`config.mk`:
```
export PLATFORM = ihp-sg13g2
export DESIGN_NAME = hcsr04_responder
export DESIGN_NICKNAME = d
export VERILOG_FILES = /design/src/rtl/hcsr04_pkg.sv /design/src/rtl/hcsr04_tick_gen.sv /design/src/rtl/hcsr04_responder.sv
export SDC_FILE = /design/constraint.sdc
export NUM_CORES = 1
export LEC_CHECK = 0
export BUFFER_PORTS_ARGS = -buffer_cell sg13g2_buf_2
export CAP_MARGIN = 40
export CORE_AREA = 22 22 124 127
export DETAILED_ROUTE_END_ITERATION = 6
export DIE_AREA = 0 0 146 149
export GPL_TIMING_DRIVEN = 0
export PLACE_DENSITY = 0.89
export SYNTH_ARGS = -nofsm -noshare
export SYNTH_HDL_FRONTEND = slang
export SYNTH_SLANG_ARGS = --single-unit
```
`constraint.sdc`:
```
create_clock -name clk -period 3.55 [get_ports clk]
set_clock_uncertainty 0.05 [all_clocks]
set_input_delay 0.1775 -clock clk [delete_from_list [all_inputs] [get_ports clk]]
set_output_delay 0.1775 -clock clk [all_outputs]
set_load 0.01 [all_outputs]
```
`src/rtl/hcsr04_pkg.sv`:
```
// Shared definitions for the HC-SR04 initiator/responder pair: FSM encoding,
// default tick constants and the echo-width selection rule.
package hcsr04_pkg;

   // Responder protocol phases.
   typedef enum logic [2:0] {
      ST_IDLE,
      ST_TRIG,
      ST_BURST,
      ST_ECHO,
      ST_HOLDOFF
   } state_t;

   // 10 us tick at 50 MHz, and the longest echo the initiator accepts.
   localparam int unsigned HCSR04_CLK_PER_TICK = 500;
   localparam int unsigned HCSR04_MAX_TICKS    = 3800;

   // A request of 0 means "no object"; a request beyond the legal range is
   // reported the same way, so both collapse to the timeout width.
   function automatic logic [15:0] eff_ticks_f(input logic [15:0] req,
                                               input logic [15:0] max_t,
                                               input logic [15:0] timeout_t);
      if (req == 16'd0 || req > max_t) return timeout_t;
      return req;
   endfunction

endpackage

```
`src/rtl/hcsr04_tick_gen.sv`:
```
// Restartable prescaler: one-cycle tick every CLK_PER_TICK clocks. A restart
// realigns the phase so the first tick lands exactly CLK_PER_TICK cycles later.
module hcsr04_tick_gen #(
   parameter int unsigned CLK_PER_TICK = 500
) (
   input  logic clk,
   input  logic rst_n,
   input  logic restart,
   output logic tick
);

   localparam int unsigned CW = (CLK_PER_TICK > 1) ? $clog2(CLK_PER_TICK) : 1;
   localparam logic [CW-1:0] LAST = CW'(CLK_PER_TICK - 1);

   logic [CW-1:0] cnt_q;

   assign tick = (cnt_q == LAST);

   // Prescaler count: wraps on the tick, clears on restart.
   // NOTE: sequential state uses non-blocking (<=) so every flop samples
   // pre-edge values regardless of statement order.
   always_ff @(posedge clk or negedge rst_n) begin
      if (!rst_n) begin
         cnt_q <= '0;
      end else if (restart || cnt_q == LAST) begin
         cnt_q <= '0;
      end else begin
         cnt_q <= cnt_q + 1'b1;
      end
   end

endmodule

```
`src/rtl/hcsr04_responder.sv`:
```
// Sensor-side model of the HC-SR04 protocol: qualifies the trigger pulse,
// waits out the burst delay, then returns an echo whose width encodes the
// programmed distance, followed by the sensor re-arm holdoff.
module hcsr04_responder
   import hcsr04_pkg::*;
#(
   parameter int unsigned CLK_PER_TICK      = HCSR04_CLK_PER_TICK,
   parameter int unsigned MIN_TRIG_CYCLES   = 500,
   parameter int unsigned BURST_DELAY_TICKS = 45,
   parameter int unsigned MAX_TICKS         = HCSR04_MAX_TICKS,
   parameter int unsigned TIMEOUT_TICKS     = 3800,
   parameter int unsigned HOLDOFF_TICKS     = 6000
) (
   input  logic        clk,
   input  logic        rst_n,
   input  logic        enable,
   input  logic [15:0] echo_ticks,
   input  logic        trigger,
   output logic        echo,
   output logic        busy,
   output logic        ping_done,
   output logic        trig_err
);

   localparam logic [15:0] MIN_TRIG_W   = 16'(MIN_TRIG_CYCLES);
   localparam logic [15:0] BURST_LAST   = 16'(BURST_DELAY_TICKS - 1);
   localparam logic [15:0] HOLDOFF_LAST = 16'(HOLDOFF_TICKS - 1);
   localparam logic [15:0] MAX_W        = 16'(MAX_TICKS);
   localparam logic [15:0] TIMEOUT_W    = 16'(TIMEOUT_TICKS);

   state_t      state_q, state_d;
   logic        trig_meta_q, trig_s_q, trig_prev_q;
   logic [15:0] width_q;
   logic [15:0] tick_cnt_q;
   logic [15:0] eff_q;
   logic        echo_q, busy_q, ping_done_q, trig_err_q;
   logic        tick, restart;
   logic        trig_rise, trig_fall;

   assign trig_rise = trig_s_q & ~trig_prev_q;
   assign trig_fall = ~trig_s_q & trig_prev_q;
   assign restart   = (state_d != state_q);

   hcsr04_tick_gen #(
      .CLK_PER_TICK(CLK_PER_TICK)
   ) u_tick_gen (
      .clk    (clk),
      .rst_n  (rst_n),
      .restart(restart),
      .tick   (tick)
   );

   // Two-flop synchroniser for the asynchronous trigger plus edge-detect history.
   always_ff @(posedge clk or negedge rst_n) begin
      if (!rst_n) begin
         trig_meta_q <= 1'b0;
         trig_s_q    <= 1'b0;
         trig_prev_q <= 1'b0;
      end else begin
         trig_meta_q <= trigger;
         trig_s_q    <= trig_meta_q;
         trig_prev_q <= trig_s_q;
      end
   end

   // Next-state decision; tick-based exits compare with == on the last tick.
   // NOTE: state_d gets a default before the case so no path leaves it
   // unassigned, which would otherwise infer a latch.
   always_comb begin
      state_d = state_q;
      case (state_q)
         ST_IDLE:    if (trig_rise && enable) state_d = ST_TRIG;
         ST_TRIG:    if (trig_fall) state_d = (width_q >= MIN_TRIG_W) ? ST_BURST : ST_IDLE;
         ST_BURST:   if (tick && tick_cnt_q == BURST_LAST) state_d = ST_ECHO;
         ST_ECHO:    if (tick && tick_cnt_q == eff_q - 16'd1) state_d = ST_HOLDOFF;
         ST_HOLDOFF: if (tick && tick_cnt_q == HOLDOFF_LAST) state_d = ST_IDLE;
         default:    state_d = ST_IDLE;
      endcase
   end

   // FSM state, counters and registered outputs, all derived from the transition.
   always_ff @(posedge clk or negedge rst_n) begin
      if (!rst_n) begin
         state_q     <= ST_IDLE;
         width_q     <= '0;
         tick_cnt_q  <= '0;
         eff_q       <= '0;
         echo_q      <= 1'b0;
         busy_q      <= 1'b0;
         ping_done_q <= 1'b0;
         trig_err_q  <= 1'b0;
      end else begin
         state_q     <= state_d;
         busy_q      <= (state_d != ST_IDLE);
         echo_q      <= (state_d == ST_ECHO);
         ping_done_q <= (state_q == ST_ECHO) && (state_d == ST_HOLDOFF);
         trig_err_q  <= (state_q == ST_TRIG) && (state_d == ST_IDLE);

         // Trigger width: cleared on acceptance of the rising edge, saturating.
         if (state_q == ST_IDLE && state_d == ST_TRIG) begin
            width_q <= '0;
         end else if (state_q == ST_TRIG && trig_s_q && width_q != 16'hFFFF) begin
            width_q <= width_q + 16'd1;
         end

         // Distance is frozen here; later echo_ticks changes wait for the next ping.
         if (state_q == ST_TRIG && state_d == ST_BURST) begin
            eff_q <= eff_ticks_f(echo_ticks, MAX_W, TIMEOUT_W);
         end

         // Tick counter runs only in the timed states and restarts with the prescaler.
         if (restart) begin
            tick_cnt_q <= '0;
         end else if (tick && (state_q == ST_BURST || state_q == ST_ECHO ||
                               state_q == ST_HOLDOFF)) begin
            tick_cnt_q <= tick_cnt_q + 16'd1;
         end
      end
   end

   assign echo      = echo_q;
   assign busy      = busy_q;
   assign ping_done = ping_done_q;
   assign trig_err  = trig_err_q;

endmodule

```
Word level (Yosys, flattened, before mapping)
Index checks and enable logic that the tools add are counted.
{"block": "totals", "register_bits": 67, "latch_bits": 0, "ram_bits": 0, "romBits": 0, "out_inout_bits": 4, "memories": 0}
{"block": "op_classes", "n_addsub": 4, "mul": 0, "div": 0, "order_cmp": 2, "eq_ne": 14, "shifts": 0, "muxes": 16, "n_bitwise": 4, "n_reduce_logical": 21}
{"op": "two-way mux 16 bit", "n": 6}
{"op": "adder 16 x 1 -> 16 bit, second input constant", "n": 2}
{"op": "equality test 16 x 13 -> 1 bit, second input constant", "n": 1}
{"op": "equality test 16 bit", "n": 1}
{"op": "equality test 16 x 6 -> 1 bit, second input constant", "n": 1}
{"op": "greater-or-equal comparator 16 x 9 -> 1 bit, second input constant", "n": 1}
{"op": "greater-than comparator 16 x 12 -> 1 bit, second input constant", "n": 1}
{"op": "logical NOT 16 bit", "n": 1}
{"op": "!= test 16 bit, second input constant", "n": 1}
{"op": "subtractor 16 x 1 -> 16 bit, second input constant", "n": 1}
{"op": "two-way mux 3 bit", "n": 5}
{"op": "case mux 3 bit (5 select lines)", "n": 1}
{"op": "equality test 3 x 2 -> 1 bit, second input constant", "n": 4}
{"op": "logical AND 1 bit", "n": 11}
{"op": "adder 9 x 1 -> 9 bit, second input constant", "n": 1}
{"op": "equality test 9 bit, second input constant", "n": 1}
{"op": "two-way mux 9 bit", "n": 1}
{"op": "equality test 3 x 1 -> 1 bit, second input constant", "n": 2}
{"op": "equality test 3 bit, second input constant", "n": 2}
{"op": "logical NOT 3 bit", "n": 2}
{"op": "logical OR 1 bit", "n": 4}
{"op": "nonzero test 2 bit", "n": 2}
{"op": "!= test 3 bit", "n": 1}
{"op": "nonzero test 3 bit", "n": 1}
{"op": "other kinds (4)", "n": 7}

Logic depth before layout (Yosys ltp)
Gate-level depths: netlist (run 1).
{"block": "depth", "depth_word": 9, "ltp_mapped": 8}

Modules after synthesis
From an unflattened synthesis (run 1), not the netlist that was laid out.
{"block": "unflattened", "cells_unflattened": 396, "hier_area_um2": 6466.3}
{"module": "hcsr04_responder", "instances": 1, "cells_per_inst": 347, "area_each_um2": 5642.5, "seq_area_each_um2": 2645.4}
{"module": "hcsr04_tick_gen", "instances": 1, "cells_per_inst": 49, "area_each_um2": 823.7, "seq_area_each_um2": 440.9}

Worst setup path before layout (run 1)
No wires, ideal clock.
{"block": "synth_timing", "path_kind": "flip-flop to flip-flop", "startpoint": "register eff_q[1]", "endpoint": "register tick_cnt_q[2]", "arrival_ns": 1.270, "required_time_ns": 3.374, "path_slack_ns": 2.105, "stages_incl_launch_ff": 8, "n_path_buf": 1, "path_cell_list": "dfrbpq_1 -> nor4_2 -> and3_1 -> xor2_1 -> a221oi_1 -> nor4_2 -> buf_8 -> nor3_1"}
{"block": "synth_via", "elab_chain_cells": 7}
{"item": "start: declaration", "line_no": "hcsr04_responder.sv:35", "text": "logic [15:0] eff_q;"}
{"item": "start signal: assignment", "line_no": "hcsr04_responder.sv:108", "text": "eff_q <= eff_ticks_f(echo_ticks, MAX_W, TIMEOUT_W);"}
{"item": "subtractor 16 x 1 -> 16 bit *", "line_no": "hcsr04_responder.sv:75", "text": "ST_ECHO: if (tick && tick_cnt_q == eff_q - 16'd1) state_d = ST_HOLDOFF;"}
{"item": "equality test 16 bit *", "line_no": "hcsr04_responder.sv:75"}
{"item": "logical AND 1 bit *", "line_no": "hcsr04_responder.sv:75"}
{"item": "two-way mux 3 bit *", "line_no": "hcsr04_responder.sv:75"}
{"item": "case mux 3 bit (5 select lines) *", "line_no": "hcsr04_responder.sv:71", "text": "case (state_q)"}
{"item": "!= test 3 bit *", "line_no": "hcsr04_responder.sv:42", "text": "assign restart = (state_d != state_q);"}
{"item": "two-way mux 16 bit / nonzero test 2 bit (equally long branches)"}
{"item": "end signal: assignment", "line_no": "hcsr04_responder.sv:116", "text": "tick_cnt_q <= tick_cnt_q + 16'd1;"}
{"item": "end: declaration", "line_no": "hcsr04_responder.sv:34", "text": "logic [15:0] tick_cnt_q;"}
Every way passes the cells marked *; elsewhere a longest branch is shown, timed or not.
A chain may end at the register's enable or synchronous reset.

Worst setup path in the final report (run 1)
{"block": "layout_timing", "startpoint": "register eff_q[0]", "endpoint": "register tick_cnt_q[5]"}
Same word-level chain as after synthesis.

==> run metrics, run 1 <==
GRT Util Overall=under 10%; WHS Path Cells=5; Worst-path clk slew=around 0.030 ns; drt first pass iters=4; critical setup path kind=reg -> reg; RR Endpoint=tick_cnt_q[5]$_DFFE_PN0P_; Core Util, Final=slightly below 70%; worst-path fanout max=8; Root Buffer=buf_4; max_cap viols=0; vias in the first global route=~2900; largest net degree at the start of global routing=17; hold path start=echo_ticks[13]; Setup crit end kind=flip-flop; count leader, synth=dfrbpq_1; fillers=between 400 and 500; area leader, netlist=dfrbpq_1; first-pass GRT wire length=18.1 mm; worst vdd ir=between 0.0015 and 0.002 V; RD Place Congestion=between 0.5 and 0.6; Routed Antenna Nets=0; top post-synthesis cells by count=63 x dfrbpq_1, 34 x nor2_1, 31 x nor3_1; # DRC=0; n_taps=0; max-fanout violation count=1; Yosys top cell area share=49.5%; site row count=27; Port Buffers=23; Period minus WS final=just under 2 ns; dpl hpwl=7.96 mm; grt total ovfl=0; H-tree depth=4; Seq/Total Area, Yosys=49.5%; Final period util=between 50% and 60%; Post-Synthesis Cells=373; Yosys warnings=1; DR WL/cell=~24 µm; failing checks=max-fanout violations; worst-margin pin slew=0.546 ns; Final Hold Vio Count=0; Starting Density=around three fifths; DRT Wirelength=~11 mm; Min-Delay Endpoint=eff_q[11]$_DFFE_PN0P_; Fin Setup TNS=0 ns; TritonCTS Sinks=63; Synth Register Bits=63; Pins Over Slew Limit=0; placed cells=415; Layout area overhead=15.3%; layout cell share with drive strength beyond 1=between 10% and 20%; CTS tree=done; Crit Reg-Reg Startpoint=eff_q[0]$_DFFE_PN0P_; Die H=between 100 and 150 µm; R2R Setup Slk=around 1.6 ns; R2R depth=8; die area=between 20000 and 25000 µm²; chip width=146 µm; final net count=roughly 470; Synth Area per Inst=between 15 and 20 µm²; Hold Crit Class=in -> reg; Highest Clock Rate=between 500 and 600 MHz; Synth area leaders=dfrbpq_1 50%, xor2_1 5.6%, xnor2_1 4.9%; Iteration-0 DRC Markers=240; final setup fails=0; Synth Flop Type=dfrbpq_1; DRT Metal2 WL=~6 mm; unrepaired setup endpoints after global routing=no; max_slew headroom=between 70% and 80%; status=complete, but fails checks; latest clock arrival within the worst-skew pair=~0.33 ns; Critical Path AT=around 2.1 ns; Worst EP required=around 3.7 ns; syn_nets=between 300 and 400; Yosys cell types=32; LEAKAGE=~0.25 µW; cts bufs inserted=17; setup bufs post-CTS=0; antenna violations before repair=0; Layout Cells excl Fill=between 400 and 500; Critical Path Start Type=flip-flop; via count=between 2000 and 3000; Pwr per Cell Area=292 nW/µm²; core area=roughly 10000 µm²; synthesized cell area=about 6200 µm²; DR WL Metal3=4.21 mm; IO Pins=24; wire length on Metal4=approximately 660 µm; # diodes=0; clock buffer depth=2; vias per inst=6.57
==> cells in the final DEF (no fill, tap or decap), drive strengths merged, types with 17 or more instances in the layout <==
master and count:
buf 68, dfrbpq 63, inv 28, nand2 28, nand3 18, nor2 34
nor3 31, nor4 19, o21ai 17, xnor2 21, xor2 24
==> metal layers <==
layer	part of all wire [%]	global-route usage [%]
Metal2	55	20.9
Metal3	39	10.1
Metal4	6.1	0.0437
Metal5	0.42	0
==> flip-flops by register name, indices dropped and copies added, names as in the netlist <==
| register | count |
|---|---|
| state_q | 3 |
| u_tick_gen.cnt_q | 9 |
| ping_done | 1 |
| busy | 1 |
| trig_meta_q | 1 |
| tick_cnt_q | 16 |
| trig_s_q | 1 |
| echo | 1 |
| trig_prev_q | 1 |
| eff_q | 12 |
| trig_err | 1 |
| width_q | 16 |
==> power by group <==
part	switching (µW)	internal (µW)
logic	166	163
registers	88.8	1160
clock network	187	339
==> critical path, stage by stage, from the launching register on <==
cell      delay [ns]
dfrbpq_1        0.22
nor4_2          0.35
and3_1          0.24
xor2_1          0.08
a221oi_1        0.32
nor4_2          0.15
buf_8           0.11
buf_1           0.15
nor3_1          0.13
==> area by class of cell <==
cell class / count / area [µm²] / area share, %
timing repair buffer: 55 / 559 / 7.78
multi-input combinational: 274 / 2890 / 40.2
clock buffer: 17 / 392 / 5.45
sequential: 63 / 3090 / 42.9
clock inverter: 1 / 5.44 / 0.0757
buffer: 9 / 105 / 1.46
inverter: 27 / 147 / 2.04
==> worst max path at each step <==
stage,start,slack (ns),to
after CTS,eff_q[0]$_DFFE_PN0P_,1.63,tick_cnt_q[5]$_DFFE_PN0P_
after global routing,eff_q[0]$_DFFE_PN0P_,1.44,tick_cnt_q[5]$_DFFE_PN0P_
after detailed placement,eff_q[0]$_DFFE_PN0P_,1.66,tick_cnt_q[5]$_DFFE_PN0P_
after global placement,eff_q[1]$_DFFE_PN0P_,1.89,tick_cnt_q[3]$_DFFE_PN0P_
after floorplan,eff_q[1]$_DFFE_PN0P_,2.10,tick_cnt_q[2]$_DFFE_PN0P_
final,eff_q[0]$_DFFE_PN0P_,1.61,tick_cnt_q[5]$_DFFE_PN0P_
==> stage by stage <==
step           setup WS [ns]  hold WS (ns)  total power, µW  area, µm²
3_5_place_dp            1.66         0.155             1570       6580
3_3_place_gp            1.89         0.135             1540       6440
5_1_grt                 1.44         0.122             2180       7190
2_1_floorplan           2.10         0.134             1460       6230
6_report                1.61         0.137             2100       7190
4_1_cts                 1.63         0.120             2110       7190
==> cell families after synthesis <==
kind of cell	count (synthesis)	share of synthesized area [%]
AOI/OAI and AO/OA	32	5.03
xor gates and xnor gates	45	10.5
buffers and inverters	36	4.05
DFF	63	49.5
muxes	7	2.07
and+or+nand+nor	190	28.8
==> repair_timing <==
action | CTS | global route
endpoints found under the hold margin | 13 | 0
resized for setup | 0 | 0
hold buffers | 13 | 0
(Power assumes the default switching activity.)
==> inputs of run 2 (changes only) <==
--- a/config.mk
+++ b/config.mk
@@ -5,13 +5,14 @@
 export SDC_FILE = /design/constraint.sdc
 export NUM_CORES = 1
 export LEC_CHECK = 0
+export ABC_AREA = 1
 export BUFFER_PORTS_ARGS = -buffer_cell sg13g2_buf_2
 export CAP_MARGIN = 40
-export CORE_AREA = 22 22 124 127
+export CORE_AREA = 22 22 126 129
 export DETAILED_ROUTE_END_ITERATION = 6
-export DIE_AREA = 0 0 146 149
+export DIE_AREA = 0 0 148 151
 export GPL_TIMING_DRIVEN = 0
-export PLACE_DENSITY = 0.89
+export PLACE_DENSITY = 0.86
 export SYNTH_ARGS = -nofsm -noshare
 export SYNTH_HDL_FRONTEND = slang
 export SYNTH_SLANG_ARGS = --single-unit
==> constraint.sdc (replaced) <==
create_clock -name clk -period 1.9 [get_ports clk]
set_clock_uncertainty 0.05 [all_clocks]
set_input_delay 0.095 -clock clk [delete_from_list [all_inputs] [get_ports clk]]
set_output_delay 0.095 -clock clk [all_outputs]
set_load 0.01 [all_outputs]
==> run metrics, run 2 <==
area leader, netlist=dfrbpq_1; crit-path cells=nor2_2, nand4_1, nor3_2, nand3_1, buf_2, nand2_2, nand2_2, nand2_2, nand3_1, nor3_2, buf_1, nand3_1, nand2_2, nand3_1, nand2_1, nor2_2, buf_2, inv_4, buf_16, buf_16, nor2_2; cts bufs inserted=17 (unchanged); chip width=148 µm (+1.4%); grt total ovfl=0 (unchanged); # DRC=0 (unchanged); Root Buffer=buf_4; Critical Path Start Type=flip-flop; storage element area=3090 µm² (+0.24%); n_taps=0 (unchanged); Worst EP required=2.06 ns (-1.63 ns); Hold Crit Class=in -> reg; unrepaired setup endpoints after global routing=yes; vias per inst=6.17 (-6.2%); Seq/Total Area, Yosys=49.0% (-0.53 points); syn_nets=448 (+14%); worst vdd ir=0.00659 V (+300%); # diodes=0 (unchanged); Pwr per Cell Area=565 nW/µm² (+93%); die area=22300 µm² (+2.7%); status=complete, but fails checks; total power=4440 µW (+110%); largest net degree at the start of global routing=17 (unchanged); placed cells=468 (+13%); Synth Area per Inst=14.7 µm² (-12%); Highest Clock Rate=474 MHz (-8.1%); layout cell share with drive strength beyond 1=18.3% (+6.4 points); clock buffer depth=2 (unchanged); Post-Synthesis Cells=428 (+15%); Setup crit end kind=flip-flop; Layout Cells excl Fill=553 (+24%); Worst-path clk slew=0.03 ns (about the same); worst-path fanout max=8 (unchanged); worst hold slack=0.0206 ns (-0.116 ns); Synth Flop Type=dfrbpq_1; Fin Setup TNS=-4.34 ns (-4.34 ns); vias in the first global route=3124 (+9.0%); dominant delay contributor by cell family on the critical path=simple AND/OR/NAND/NOR gates; Yosys warnings=1 (unchanged); fillers=474 (+2.4%); Core Util, Final=71.6% (+2.4 points); Critical Path AT=2.27 ns (+0.20 ns); most common cell after layout, fill and taps aside=buf_1; Multi-input gate area=2980 µm² (+3.1%); Port Buffers=23 (unchanged); max_slew headroom=88.6% (+10 points); Synth area leaders=dfrbpq_1 49%, nand2_1 7.3%, nor2_1 6.6%; top post-synthesis cells by count=63 x dfrbpq_1, 63 x nand2_1, 57 x nor2_1; most frequent cells in the layout=66 x buf_1, 59 x dfrbpq_1, 51 x nand2_1, 50 x nor2_1, 46 x inv_1; DRT Wirelength=12.7 mm (+17%); H-tree depth=4 (unchanged); Synth Register Bits=63 (unchanged); Final Hold Vio Count=0 (unchanged); first-pass GRT wire length=18.7 mm (+3.0%); Final period util=111% (+56 points); critical setup path kind=reg -> reg; Layout area overhead=24.8%; CP bufs+invs=6 (+4); drt first pass iters=4 (unchanged); RD Place Congestion=0.506 (-3.8%); GRT Util Overall=7.40% (+0.0076 points); final net count=561 (+20%); core area=11000 µm² (+5.7%); antenna violations before repair=0 (unchanged); max-fanout violation count=1 (unchanged); Routed Antenna Nets=0 (unchanged); crit-path max cell delay=0.19 ns (-0.16 ns); max_cap viols=0 (unchanged); CTS tree=done; final setup fails=27 (+27); site row count=28 (+3.7%); IO Pins=24 (unchanged); Iteration-0 DRC Markers=296 (+23%); worst-margin pin slew=0.285 ns (-0.261 ns); LEAKAGE=0.251 µW (+0.33%); Die H=151 µm (+1.3%); dpl hpwl=8.11 mm (+1.9%); slack of the critical path=-0.210 ns (-1.82 ns); biggest regs=tick_cnt_q: 16 flops, width_q: 16 flops, eff_q: 12 flops; Yosys cell types=28 (-13%); synthesized cell area=6300 µm² (+1.1%); Pins Over Slew Limit=0 (unchanged); via count=3410 (+16%); Starting Density=57.4% (-2.6 points); Yosys top cell area share=49.0% (-0.53 points); DR WL/cell=23.1 µm (-5.7%); latest clock arrival within the worst-skew pair=0.33 ns (about the same); Crit-path slowest cell=dfrbpq_2; failing checks=max-fanout violations, negative setup slack; Period minus WS final=2.11 ns (+0.171 ns); TritonCTS Sinks=63 (unchanged)
run 2: cell type report:
class                      count  area share [%]
clock inverter                 1          0.0693
multi-input combinational    310            38.0
sequential                    63            39.4
clock buffer                  30            6.19
inverter                      49            3.53
buffer                         6            1.04
timing repair buffer          94            11.8
run 2: repair_timing:
item                       in CTS  in global routing
gates resized for setup        22                 23
pin swaps                      14                 13
setup endpoints to repair      46                 45
setup buffers                  23                 21
hold buffers                   13                  0
hold endpoints to repair       13                  0
run 2: per-stage QoR:
stage / setup slack, ns / area (µm²)
global placement: -0.327 / 6540
CTS: -0.109 / 7630
detailed placement: -0.594 / 6660
floorplan: -0.0420 / 6330
finish: -0.210 / 7860
global route: -0.362 / 7860
run 2: power by group:
group,switching [µW],internal (µW)
logic,567,528
clock network,389,711
registers,119,2130
total,1080,3370
run 2: worst paths after layout:
kind                                        from                         end  slack, ns  depth (start not counted)
max                         eff_q[0]$_DFFE_PN0P_  tick_cnt_q[11]$_DFFE_PN0P_      -0.21                         21
min                               echo_ticks[13]        eff_q[1]$_DFFE_PN0P_       0.02                          6
max reg2reg                 eff_q[0]$_DFFE_PN0P_  tick_cnt_q[11]$_DFFE_PN0P_      -0.21                         21
min reg2reg                trig_meta_q$_DFF_PN0_          trig_s_q$_DFF_PN0_       0.14                          0
max in group asynchronous                  rst_n        eff_q[5]$_DFFE_PN0P_       1.08                          5
min in group asynchronous                  rst_n      width_q[6]$_DFFE_PN0P_       0.19                          3
run 2: kinds of logic (layout without fill, tap and decap cells):
family,Yosys count,in the layout,synth area share [%]
AND/OR/NAND/NOR,243,243,33.0
flip-flops,63,63,49.0
buffers and inverters,55,180,5.27
AO/OA/AOI/OAI,38,38,5.99
XOR/XNOR,29,29,6.68
run 2: worst min-delay path: stages:
cell and delay (ns):
buf_2 0.05, nor4_1 0.03, nand3_1 0.04, inv_1 0.05, nand3_1 0.05, o21ai_1 0.04
run 2: per-layer routing:
metal | vias up | GRT usage (%) | routed length (µm)
Metal1 | 1685 | - | -
Metal3 | 170 | 10.2 | 4820
Metal2 | 1555 | 20.8 | 6940
Metal4 | 0 | 0.129 | 990
Metal5 | - | 0 | 0
==> inputs of run 3 (changes only) <==
--- a/config.mk
+++ b/config.mk
@@ -12,6 +12,7 @@
 export DETAILED_ROUTE_END_ITERATION = 6
 export DIE_AREA = 0 0 148 151
 export GPL_TIMING_DRIVEN = 0
+export HOLD_SLACK_MARGIN = 0.12
 export PLACE_DENSITY = 0.86
 export SYNTH_ARGS = -nofsm -noshare
 export SYNTH_HDL_FRONTEND = slang
==> constraint.sdc (replaced) <==
create_clock -name clk -period 1.9 [get_ports clk]
set_clock_uncertainty 0.05 [all_clocks]
set_input_delay 0.19 -clock clk [delete_from_list [all_inputs] [get_ports clk]]
set_output_delay 0.19 -clock clk [all_outputs]
set_load 0.01 [all_outputs]
==> run metrics, run 3 (same netlist as run 2, synthesis figures left out) <==
status=complete, but fails checks; failing checks=max-fanout violations, negative setup slack; dominant delay contributor by cell family on the critical path=simple AND/OR/NAND/NOR gates; Pins Over Slew Limit=0 (unchanged); # DRC=0 (unchanged); TritonCTS Sinks=63 (unchanged); Root Buffer=buf_4; Port Buffers=23 (unchanged); R2R Setup Slk=-0.22 ns (about the same); Critical Path AT=2.29 ns (+0.02 ns); Layout Cells excl Fill=559 (+1.1%); Starting Density=57.4% (unchanged); layout cell share with drive strength beyond 1=18.4% (+0.16 points); core area=11000 µm² (unchanged); max_slew headroom=87.1% (-1.5 points); final net count=567 (+1.1%); Core Util, Final=72.3% (+0.73 points); CP bufs+invs=6 (unchanged); Critical Path Start Type=flip-flop; Crit-path slowest cell=dfrbpq_2; Hold Crit Class=reg -> reg; cell area after layout=7940 µm² (+1.0%); latest clock arrival within the worst-skew pair=0.33 ns (about the same); slack of the critical path=-0.224 ns (-0.0140 ns); n_taps=0 (unchanged); Die H=151 µm (unchanged); placed inst area=6660 µm² (unchanged); antenna violations before repair=0 (unchanged); drt first pass iters=5 (+1); grt total ovfl=0 (unchanged); Worst-path clk slew=0.03 ns (about the same); crit-path cells=nor2_2, nand4_1, nor3_2, nand3_1, buf_2, nand2_2, nand2_2, nand2_2, nand3_1, nor3_2, buf_1, nand3_1, nand2_2, nand3_1, nand2_1, nor2_2, buf_2, inv_4, buf_16, buf_16, nor2_2; die area=22300 µm² (unchanged); most common cell after layout, fill and taps aside=buf_1; chip width=148 µm (unchanged); crit-path max cell delay=0.19 ns (about the same); Worst EP required=2.06 ns (about the same); R2R depth=21 (unchanged); site row count=28 (unchanged); DR WL/cell=23.1 µm (about the same); Pwr per Cell Area=563 nW/µm² (-0.35%); Fin Setup TNS=-4.61 ns (-0.268 ns); GRT Util Overall=7.39% (-0.0091 points); worst vdd ir=0.00573 V (-13%); Iteration-0 DRC Markers=335 (+13%); Crit Reg-Reg Startpoint=eff_q[0]$_DFFE_PN0P_; Final Hold Vio Count=0 (unchanged); largest net degree at the start of global routing=17 (unchanged); Routed Antenna Nets=0 (unchanged); DRT Wirelength=12.9 mm (+1.1%); IO Pins=24 (unchanged); final setup fails=27 (unchanged); Setup crit end kind=flip-flop; vias in the first global route=3130 (+0.19%); first-pass GRT wire length=18.6 mm (about the same); H-tree depth=4 (unchanged); placed cells=468 (unchanged); Period minus WS final=2.12 ns (+0.0140 ns); critical setup path kind=reg -> reg; Final period util=112% (+0.74 points); vias per inst=6.14 (-0.41%); hold path start=trig_meta_q$_DFF_PN0_; RD Place Congestion=0.506 (unchanged); max_cap viols=0 (unchanged); dpl hpwl=8.11 mm (unchanged); most frequent cells in the layout=67 x buf_1, 59 x dfrbpq_1, 51 x nand2_1, 50 x nor2_1, 46 x inv_1; CTS tree=done; worst-path fanout max=8 (unchanged); # diodes=0 (unchanged); Highest Clock Rate=471 MHz (-0.66%); WHS Path Cells=0 (-6); Layout area overhead=26.0%; unrepaired setup endpoints after global routing=yes; RR Endpoint=tick_cnt_q[14]$_DFFE_PN0P_; via count=3433 (+0.67%); worst-margin pin slew=0.322 ns (+0.0375 ns); cts bufs inserted=17 (unchanged); Min-Delay Endpoint=trig_s_q$_DFF_PN0_; fillers=455 (-4.0%); max-fanout violation count=1 (unchanged); clock buffer depth=2 (unchanged); LEAKAGE=0.251 µW (-0.20%); biggest regs=tick_cnt_q: 16 flops, width_q: 16 flops, eff_q: 12 flops
run 3: cell types whose count changed in the layout (fill, tap and decap cells not counted):
cell / change
buf_2: +1
dlygate4sd3_1: +3
buf_4: +1
buf_1: +1
run 3: repair_timing:
item,CTS,global route
setup buffers,23,24
endpoints found under the setup margin,46,46
gates resized for setup,22,26
pin swaps,14,13
hold buffers,16,0
endpoints found under the hold margin,13,0
run 3: worst max-delay path by stage:
stage                                              from                             to  slack [ns]  depth (start not counted)
after floorplan                    eff_q[1]$_DFFE_PN0P_      tick_cnt_q[6]$_DFFE_PN0P_       -0.04                         16
after global placement    u_tick_gen.cnt_q[0]$_DFF_PN0_     tick_cnt_q[15]$_DFFE_PN0P_       -0.33                         15
after detailed placement           eff_q[1]$_DFFE_PN0P_     tick_cnt_q[11]$_DFFE_PN0P_       -0.59                         18
after CTS                          eff_q[1]$_DFFE_PN0P_  u_tick_gen.cnt_q[2]$_DFF_PN0_       -0.11                         16
after global routing      u_tick_gen.cnt_q[6]$_DFF_PN0_     tick_cnt_q[14]$_DFFE_PN0P_       -0.39                         23
final                              eff_q[0]$_DFFE_PN0P_     tick_cnt_q[14]$_DFFE_PN0P_       -0.22                         21
run 3: final cells by class:
type / count / area [µm²] / area share (%)
clock buffer: 30 / 486 / 6.13
inverter: 49 / 278 / 3.50
multi-input combinational: 310 / 2980 / 37.6
buffer: 6 / 83.5 / 1.05
timing repair buffer: 100 / 1010 / 12.7
clock inverter: 1 / 5.44 / 0.0686
sequential: 63 / 3090 / 39.0
run 3: metal layers:
metal / GRT usage [%] / vias up / wire [µm]
Metal3: 10.2 / 184 / 4840
Metal2: 20.7 / 1550 / 7030
Metal1: - / 1699 / -
Metal5: 0 / - / 0
Metal4: 0.129 / 0 / 1020
run 3: stage by stage:
stage / hold WS (ns) / total power, µW / worst slack, ns
CTS: 0.128 / 4340 / -0.109
detailed placement: 0.136 / 3050 / -0.594
finish: 0.148 / 4470 / -0.224
floorplan: 0.134 / 2830 / -0.0420
global placement: 0.134 / 3000 / -0.327
global route: 0.137 / 4650 / -0.392
run 3: report_power, final:
part / internal [µW] / switching [µW]
sequential: 2130 / 120
combinational: 547 / 574
clock: 711 / 391
